$ cat config.mk
export PLATFORM = asap7
export DESIGN_NAME = ofdm_symbol_reorder_flat
export DESIGN_NICKNAME = d
export VERILOG_FILES = /design/src/rtl/ofdm_symbol_reorder_if.sv /design/src/rtl/ofdm_symbol_reorder.sv /design/src/flat_wrapper.sv
export SDC_FILE = /design/constraint.sdc
export NUM_CORES = 2
export LEC_CHECK = 0
export BUFFER_PORTS_ARGS = -buffer_cell BUFx2_ASAP7_75t_R
export CAP_MARGIN = 15
export CELL_PAD_IN_SITES_DETAIL_PLACEMENT = 0
export CELL_PAD_IN_SITES_GLOBAL_PLACEMENT = 1
export CORE_MARGIN = 1.5
export CORE_UTILIZATION = 30
export CORNER = BC
export CTS_CLUSTER_SIZE = 30
export DETAILED_ROUTE_END_ITERATION = 8
export GPL_TIMING_DRIVEN = 1
export PLACE_DENSITY = 0.56
export SLEW_MARGIN = 20
export SYNTH_ARGS = -nofsm -noshare
export SYNTH_HDL_FRONTEND = slang
export SYNTH_SLANG_ARGS = --single-unit
$ cat constraint.sdc
# times in ps, capacitances in fF
create_clock -name clock_clk -period 255 [get_ports clock_clk]
set_input_delay 12.75 -clock clock_clk [delete_from_list [all_inputs] [get_ports clock_clk]]
set_output_delay 12.75 -clock clock_clk [all_outputs]
set_load 0.5 [all_outputs]
$ cat src/rtl/ofdm_symbol_reorder_if.sv
`timescale 1ns/1ps
`default_nettype none
// ============================================================================
//  Module   : ofdm_symbol_reorder_if
//  Purpose  : Avalon-ST sample stream (data, valid, ready, sop, eop).
//  Revision : 1.0  initial release
// ============================================================================
interface ofdm_symbol_reorder_if #(
    parameter int DATA_WIDTH = 32
);
    logic [DATA_WIDTH-1:0] data;
    logic                  valid;
    logic                  ready;
    logic                  startofpacket;
    logic                  endofpacket;

    modport master (
        output data, valid, startofpacket, endofpacket,
        input  ready
    );

    modport slave (
        input  data, valid, startofpacket, endofpacket,
        output ready
    );
endinterface
`default_nettype wire

$ cat src/rtl/ofdm_symbol_reorder.sv
`timescale 1ns/1ps
`default_nettype none
// ============================================================================
//  Module   : ofdm_symbol_reorder
//  Purpose  : Ping-pong symbol buffer; replays each symbol in bit-reversed
//             order when OFDM_REORDER_BITREV_EN is defined, natural otherwise.
//  Revision : 1.0  initial release
// ============================================================================
module ofdm_symbol_reorder #(
    parameter int OFDM_SYMBOL_LENGTH = 64,
    parameter int ADDR_WIDTH         = 6
) (
    input  wire logic              clock_clk,
    input  wire logic              reset_reset,
    ofdm_symbol_reorder_if.slave   asi_in0,
    ofdm_symbol_reorder_if.master  aso_out0,
    output logic                   overflow_pulse,
    output logic                   framing_error_pulse
);

    localparam logic [ADDR_WIDTH-1:0] c_last = ADDR_WIDTH'(OFDM_SYMBOL_LENGTH - 1);

    typedef enum logic [1:0] {
        W_IDLE = 2'd0,
        W_FILL = 2'd1,
        W_DROP = 2'd2
    } wstate_t;

    typedef enum logic [0:0] {
        R_IDLE   = 1'b0,
        R_STREAM = 1'b1
    } rstate_t;

    wstate_t               r_wstate;
    rstate_t               r_rstate;
    logic [1:0]            r_full;
    logic                  r_wptr;
    logic                  r_rptr;
    logic [ADDR_WIDTH-1:0] r_wcnt;
    logic [ADDR_WIDTH-1:0] r_rcnt;
    logic                  r_rdone;
    logic [31:0]           r_mem [0:2*OFDM_SYMBOL_LENGTH-1];

    logic                  w_we;
    logic [ADDR_WIDTH-1:0] w_waddr;
    logic [ADDR_WIDTH-1:0] w_raddr;
    logic                  w_commit;
    logic                  w_free;
    logic                  w_load;

    // Upstream has no backpressure; ready is tied high for completeness.
    assign asi_in0.ready = 1'b1;

`ifdef OFDM_REORDER_BITREV_EN
    for (genvar gi = 0; gi < ADDR_WIDTH; gi++) begin : g_bitrev
        assign w_raddr[gi] = r_rcnt[ADDR_WIDTH-1-gi];
    end
`else
    assign w_raddr = r_rcnt;
`endif

    always_comb begin
        w_we     = 1'b0;
        w_waddr  = r_wcnt;
        w_commit = 1'b0;
        if (asi_in0.valid) begin
            case (r_wstate)
                W_IDLE: begin
                    if (asi_in0.startofpacket && !r_full[r_wptr]) begin
                        w_we    = 1'b1;
                        w_waddr = '0;
                    end
                end
                W_FILL: begin
                    w_we = 1'b1;
                    if (asi_in0.startofpacket) begin
                        w_waddr = '0;
                    end else if (r_wcnt == c_last) begin
                        w_commit = 1'b1;
                    end
                end
                default: ;
            endcase
        end
    end

    assign w_free = (r_rstate == R_STREAM) && aso_out0.valid && aso_out0.ready
                    && aso_out0.endofpacket;
    assign w_load = !aso_out0.valid || aso_out0.ready;

    always_ff @(posedge clock_clk) begin
        if (w_we) begin
            r_mem[{r_wptr, w_waddr}] <= asi_in0.data;
        end
    end

    // Commit targets a free bank and release targets a full one, so they never collide.
    always_ff @(posedge clock_clk or posedge reset_reset) begin
        if (reset_reset) begin
            r_full <= 2'b00;
        end else begin
            r_full <= (r_full | (w_commit ? (2'b01 << r_wptr) : 2'b00))
                      & ~(w_free ? (2'b01 << r_rptr) : 2'b00);
        end
    end

    always_ff @(posedge clock_clk or posedge reset_reset) begin
        if (reset_reset) begin
            r_wstate            <= W_IDLE;
            r_wptr              <= 1'b0;
            r_wcnt              <= '0;
            overflow_pulse      <= 1'b0;
            framing_error_pulse <= 1'b0;
        end else begin
            overflow_pulse      <= 1'b0;
            framing_error_pulse <= 1'b0;
            if (asi_in0.valid) begin
                case (r_wstate)
                    W_IDLE: begin
                        if (asi_in0.startofpacket) begin
                            if (r_full[r_wptr]) begin
                                overflow_pulse <= 1'b1;
                                r_wstate       <= W_DROP;
                            end else begin
                                r_wcnt   <= ADDR_WIDTH'(1);
                                r_wstate <= W_FILL;
                            end
                        end
                    end
                    W_FILL: begin
                        if (asi_in0.startofpacket) begin
                            framing_error_pulse <= 1'b1;
                            r_wcnt              <= ADDR_WIDTH'(1);
                        end else if (r_wcnt == c_last) begin
                            framing_error_pulse <= !asi_in0.endofpacket;
                            r_wptr              <= ~r_wptr;
                            r_wstate            <= W_IDLE;
                        end else if (asi_in0.endofpacket) begin
                            framing_error_pulse <= 1'b1;
                            r_wstate            <= W_IDLE;
                        end else begin
                            r_wcnt <= r_wcnt + ADDR_WIDTH'(1);
                        end
                    end
                    W_DROP: begin
                        if (asi_in0.endofpacket) begin
                            r_wstate <= W_IDLE;
                        end
                    end
                    default: r_wstate <= W_IDLE;
                endcase
            end
        end
    end

    always_ff @(posedge clock_clk or posedge reset_reset) begin
        if (reset_reset) begin
            r_rstate               <= R_IDLE;
            r_rptr                 <= 1'b0;
            r_rcnt                 <= '0;
            r_rdone                <= 1'b0;
            aso_out0.valid         <= 1'b0;
            aso_out0.data          <= '0;
            aso_out0.startofpacket <= 1'b0;
            aso_out0.endofpacket   <= 1'b0;
        end else begin
            case (r_rstate)
                R_IDLE: begin
                    if (r_full[r_rptr]) begin
                        r_rstate <= R_STREAM;
                        r_rcnt   <= '0;
                        r_rdone  <= 1'b0;
                    end
                end
                R_STREAM: begin
                    if (w_free) begin
                        aso_out0.valid         <= 1'b0;
                        aso_out0.startofpacket <= 1'b0;
                        aso_out0.endofpacket   <= 1'b0;
                        r_rptr                 <= ~r_rptr;
                        r_rstate               <= R_IDLE;
                    end else if (w_load && !r_rdone) begin
                        aso_out0.data          <= r_mem[{r_rptr, w_raddr}];
                        aso_out0.valid         <= 1'b1;
                        aso_out0.startofpacket <= (r_rcnt == '0);
                        aso_out0.endofpacket   <= (r_rcnt == c_last);
                        r_rdone                <= (r_rcnt == c_last);
                        r_rcnt                 <= r_rcnt + ADDR_WIDTH'(1);
                    end
                end
                default: r_rstate <= R_IDLE;
            endcase
        end
    end

endmodule
`default_nettype wire
$ cat src/flat_wrapper.sv
// flat-port wrapper written by rule: the top's interface ports become plain ports
module ofdm_symbol_reorder_flat 
#(
    parameter int OFDM_SYMBOL_LENGTH = 64,
    parameter int ADDR_WIDTH         = 6
)
  (clock_clk, reset_reset, overflow_pulse, framing_error_pulse, asi_in0_data, asi_in0_valid, asi_in0_startofpacket, asi_in0_endofpacket, asi_in0_ready, aso_out0_data, aso_out0_valid, aso_out0_startofpacket, aso_out0_endofpacket, aso_out0_ready);
  ofdm_symbol_reorder_if asi_in0_i ();
  ofdm_symbol_reorder_if aso_out0_i ();
  input  wire logic clock_clk;
  input  wire logic reset_reset;
  output logic overflow_pulse;
  output logic framing_error_pulse;
  input wire logic [$bits(asi_in0_i.data)-1:0] asi_in0_data;
  input wire logic [$bits(asi_in0_i.valid)-1:0] asi_in0_valid;
  input wire logic [$bits(asi_in0_i.startofpacket)-1:0] asi_in0_startofpacket;
  input wire logic [$bits(asi_in0_i.endofpacket)-1:0] asi_in0_endofpacket;
  output wire logic [$bits(asi_in0_i.ready)-1:0] asi_in0_ready;
  output wire logic [$bits(aso_out0_i.data)-1:0] aso_out0_data;
  output wire logic [$bits(aso_out0_i.valid)-1:0] aso_out0_valid;
  output wire logic [$bits(aso_out0_i.startofpacket)-1:0] aso_out0_startofpacket;
  output wire logic [$bits(aso_out0_i.endofpacket)-1:0] aso_out0_endofpacket;
  input wire logic [$bits(aso_out0_i.ready)-1:0] aso_out0_ready;
  assign asi_in0_i.data = asi_in0_data;
  assign asi_in0_i.valid = asi_in0_valid;
  assign asi_in0_i.startofpacket = asi_in0_startofpacket;
  assign asi_in0_i.endofpacket = asi_in0_endofpacket;
  assign asi_in0_ready = asi_in0_i.ready;
  assign aso_out0_data = aso_out0_i.data;
  assign aso_out0_valid = aso_out0_i.valid;
  assign aso_out0_startofpacket = aso_out0_i.startofpacket;
  assign aso_out0_endofpacket = aso_out0_i.endofpacket;
  assign aso_out0_i.ready = aso_out0_ready;
  ofdm_symbol_reorder #(.OFDM_SYMBOL_LENGTH(OFDM_SYMBOL_LENGTH), .ADDR_WIDTH(ADDR_WIDTH)) u_core (.clock_clk(clock_clk), .reset_reset(reset_reset), .asi_in0(asi_in0_i), .aso_out0(aso_out0_i), .overflow_pulse(overflow_pulse), .framing_error_pulse(framing_error_pulse));
endmodule
==> qor.yml <==
status: "finished with violations"
violations: "setup timing"
hp-class: "reg2reg"
worst_pin_slew_ps: 242
placed_area_um2: 2920
initial_utilization_pct: 30.1
placementRows: 357
syn_area_per_cell_um2: 0.127
coreArea_um2: 9310
worstPathArrival_ps: 456
worstPathMaxFanout: 29
die_height_um: 99.7
wl_per_cell_um: 3.81
r2r_start: "u_core.r_rcnt[1]$_DFFE_PP0P_"
max_cap_violations: 0
worstRegToRegCells: 11
swShare_pct: 33.1
area_delta_synth_final_pct: 11.6
dp_cells: 23281
p_sw_w: 0.0287
seq_power_share_pct: 32.9
max_freq_mhz: 2840
vias: 204626
die_width_um: 99.7
mostFrequentLayoutCells: "AO21x1, DFFHQNx1, NOR2x1"
antenna_left: 0
drtIter0Drc: 4682
clock-sinks: 4153
grt_max_degree: 48
synth-warning-count: 1
required_ps: 359
dieArea_um2: 9930
synth_seq_area_share_pct: 43.4
setup_viol: 4114
fin_cells: 24289
place_hpwl_um: 64900
ys_types: 39
drc: 0
combPwrFrac_pct: 39.1
port_buffers: 74
vdd.ir_drop.worst_uv: 12100
rrSetupSlack_ps: -97
drive_gt1_share_pct: 31.5
p_leak_nw: 2280
cts_root_buf: "BUFx24"
pwr-share-clk_pct: 28.0
max_slew_margin_pct: 24.3
gp_congestion: 0.597
final-max-slew-violation-count: 0
final_common_cell: "AO21x1"
tritoncts: "done"
drt-total-wl_um: 92600
grt_pass1_wl_um: 124000
path_clk_slew_ps: 14
hp-start: "u_core.r_mem[57][14]$_DFFE_PP_"
synth_area_leaders: "DFFHQNx1, AO21x1, NOR2x1"
p_int_w: 0.0580
track_usage_pct: 10.6
nets: 22885
final_area_um2: 3130
min_delay_path_depth: 1
pin_count: 76
htree_levels: 4
finalHoldViolCount: 0
setup_tns_ps: -164919
crit_type: "reg2reg"
cts.path.max_buffers: 4
antenna_cells: 0
yosysTopAreaCellShare_pct: 42.6
rsz0062_at_grt: "yes"
regToRegEndpoint: "u_core.aso_out0.data[30]$_DFFE_PP0P_"
grt.overflow.total: 0
p_total_w: 0.0867
syn-cell-area_um2: 2800
vias_per_cell: 8.42
min_period_over_period_pct: 138
min_to: "u_core.r_mem[57][14]$_DFFE_PP_"
place_ws_ps: -90.7
synth_seq_cells: 4153
power_density_nw_per_um2: 27700
layout_setup_ws_ps: -97.5
start_kind: "flip-flop"
yosysTopAreaCell: "DFFHQNx1"
grt_pass1_vias: 168415
clock_skew_ps: 17.6
synth_cells: 22133
cts_inserted_buffers: 227
async_flop_share_pct: 1.37
yosys_most_used_dff: "DFFHQNx1"
clock_latency_ps: 132
end_kind: "flip-flop"
finalWorstPathRequiredPeriod_ps: 352
first_pass_iters: 5
layer usage:
layer | routed length (um) | vias to the layer above | share of wire (%) | track usage, %
M3 | 43600 | 9388 | 47 | 21.3
M5 | 1720 | 16 | 1.9 | 1.28
M4 | 7840 | 730 | 8.5 | 2.78
M1 | - | 74897 | - | -
M6 | 36 | 8 | 0.039 | 0.0371
M2 | 39300 | 119587 | 42 | 26.1
M7 | 5 | - | 0.0054 | 0
area by class of cell:
class	instances	area, um^2
clock buffer	368	124
clock inverter	51	7.57
fill	42648	6180
inverter	1382	60.8
multi-input combinational	14343	1370
sequential	4153	1220
tap	1252	36.5
tie	58	2.54
timing repair buffer	2682	311
how the worst max path moves through the flow:
stage	start	slack [ps]	end	depth (start not counted)
detailed placement	u_core.r_rcnt[1]$_DFFE_PP0P_	-91	u_core.aso_out0.data[3]$_DFFE_PP0P_	11
global placement	u_core.r_rcnt[0]$_DFFE_PP0P_	-92	u_core.aso_out0.data[22]$_DFFE_PP0P_	11
floorplan	u_core.r_wcnt[2]$_DFFE_PP0P_	-23	u_core.r_mem[86][14]$_DFFE_PP_	12
finish	u_core.r_rcnt[1]$_DFFE_PP0P_	-97	u_core.aso_out0.data[30]$_DFFE_PP0P_	11
CTS	u_core.r_rcnt[0]$_DFFE_PP0P_	-73	u_core.aso_out0.data[2]$_DFFE_PP0P_	11
global route	u_core.r_rcnt[1]$_DFFE_PP0P_	-94	u_core.aso_out0.data[30]$_DFFE_PP0P_	11
metrics by stage:
| step | utilization (%) | hold WS, ps |
|---|---|---|
| after floorplan | - | 17.7 |
| after global placement | 31.3 | 24.0 |
| after detailed placement | 31.3 | 23.7 |
| after CTS | 33.3 | 0.449 |
| after global routing | 33.6 | 23.8 |
| final | 33.6 | 34.5 |
repair_timing:
action                                  4_1_cts  5_1_grt
pin swaps                                   110      122
endpoints found under the hold margin      4196        0
setup buffers                                81       85
hold buffers                                365        0
endpoints found under the setup margin     4128     4139
gates cloned                                 28       36
cells in the mapped netlist (9+ instances only):
library cell  count
AND4x1          172
NAND2x1        2189
DFFASRHQNx1      57
OR2x2            21
AO222x2          64
DFFHQNx1       4096
AOI22x1         114
OA21x2         1364
OR3x1           346
INVx1          1382
AO22x1          130
AND3x1          195
AND2x2          889
BUFx2          1860
AO21x1         4190
OA211x2        1330
OAI22x1          59
BUFx12f          18
BUFx3           275
OR4x1            27
AOI21x1          51
NOR2x1         2957
AO33x2           29
BUFx6f           65
OA222x2           9
OAI21x1         120
AO32x1           60
BUFx4f           34
OA33x2            9
flip-flops by register name, summed over array words and instances, names as in the netlist:
name / count
u_core.aso_out0.valid: 1
u_core.r_rstate: 1
u_core.overflow_pulse: 1
u_core.r_wcnt: 6
u_core.framing_error_pulse: 1
u_core.aso_out0.endofpacket: 1
u_core.r_rdone: 1
u_core.r_mem: 4096
u_core.r_full: 2
u_core.r_wptr: 1
u_core.r_rcnt: 6
u_core.r_wstate: 2
u_core.aso_out0.startofpacket: 1
u_core.r_rptr: 1
u_core.aso_out0.data: 32
critical path, cell delays in order (launching register included):
cell and delay [ps]:
DFFASRHQNx1 52, BUFx10 24, BUFx6f 20, BUFx12f 13, BUFx12f 17, NAND2x1 26, OA211x2 23, OA21x2 18
OAI21x1 10, OA211x2 33, AO33x2 32, AOI21x1 9
power by group through the flow:
stage	logic, W	registers, W	clock network (W)
floorplan	0.0224	0.0292	0
global placement	0.0315	0.0295	0
detailed placement	0.0315	0.0295	0
CTS	0.0331	0.0286	0.0245
global route	0.0350	0.0286	0.0252
finish	0.0339	0.0286	0.0243
cell families (layout without fill, tap and decap cells):
| kind of cell | count (synthesis) | count (layout) | share of synthesized area, % |
|---|---|---|---|
| simple gates | 6807 | 6807 | 21.4 |
| other cells | 1 | 58 | 0.00156 |
| compound gates | 7531 | 7531 | 26.7 |
| buf+inv | 3636 | 4483 | 8.51 |
| flops | 4153 | 4153 | 43.4 |
| xor+xnor | 5 | 5 | 0.0286 |
(Power assumes the default switching activity.)
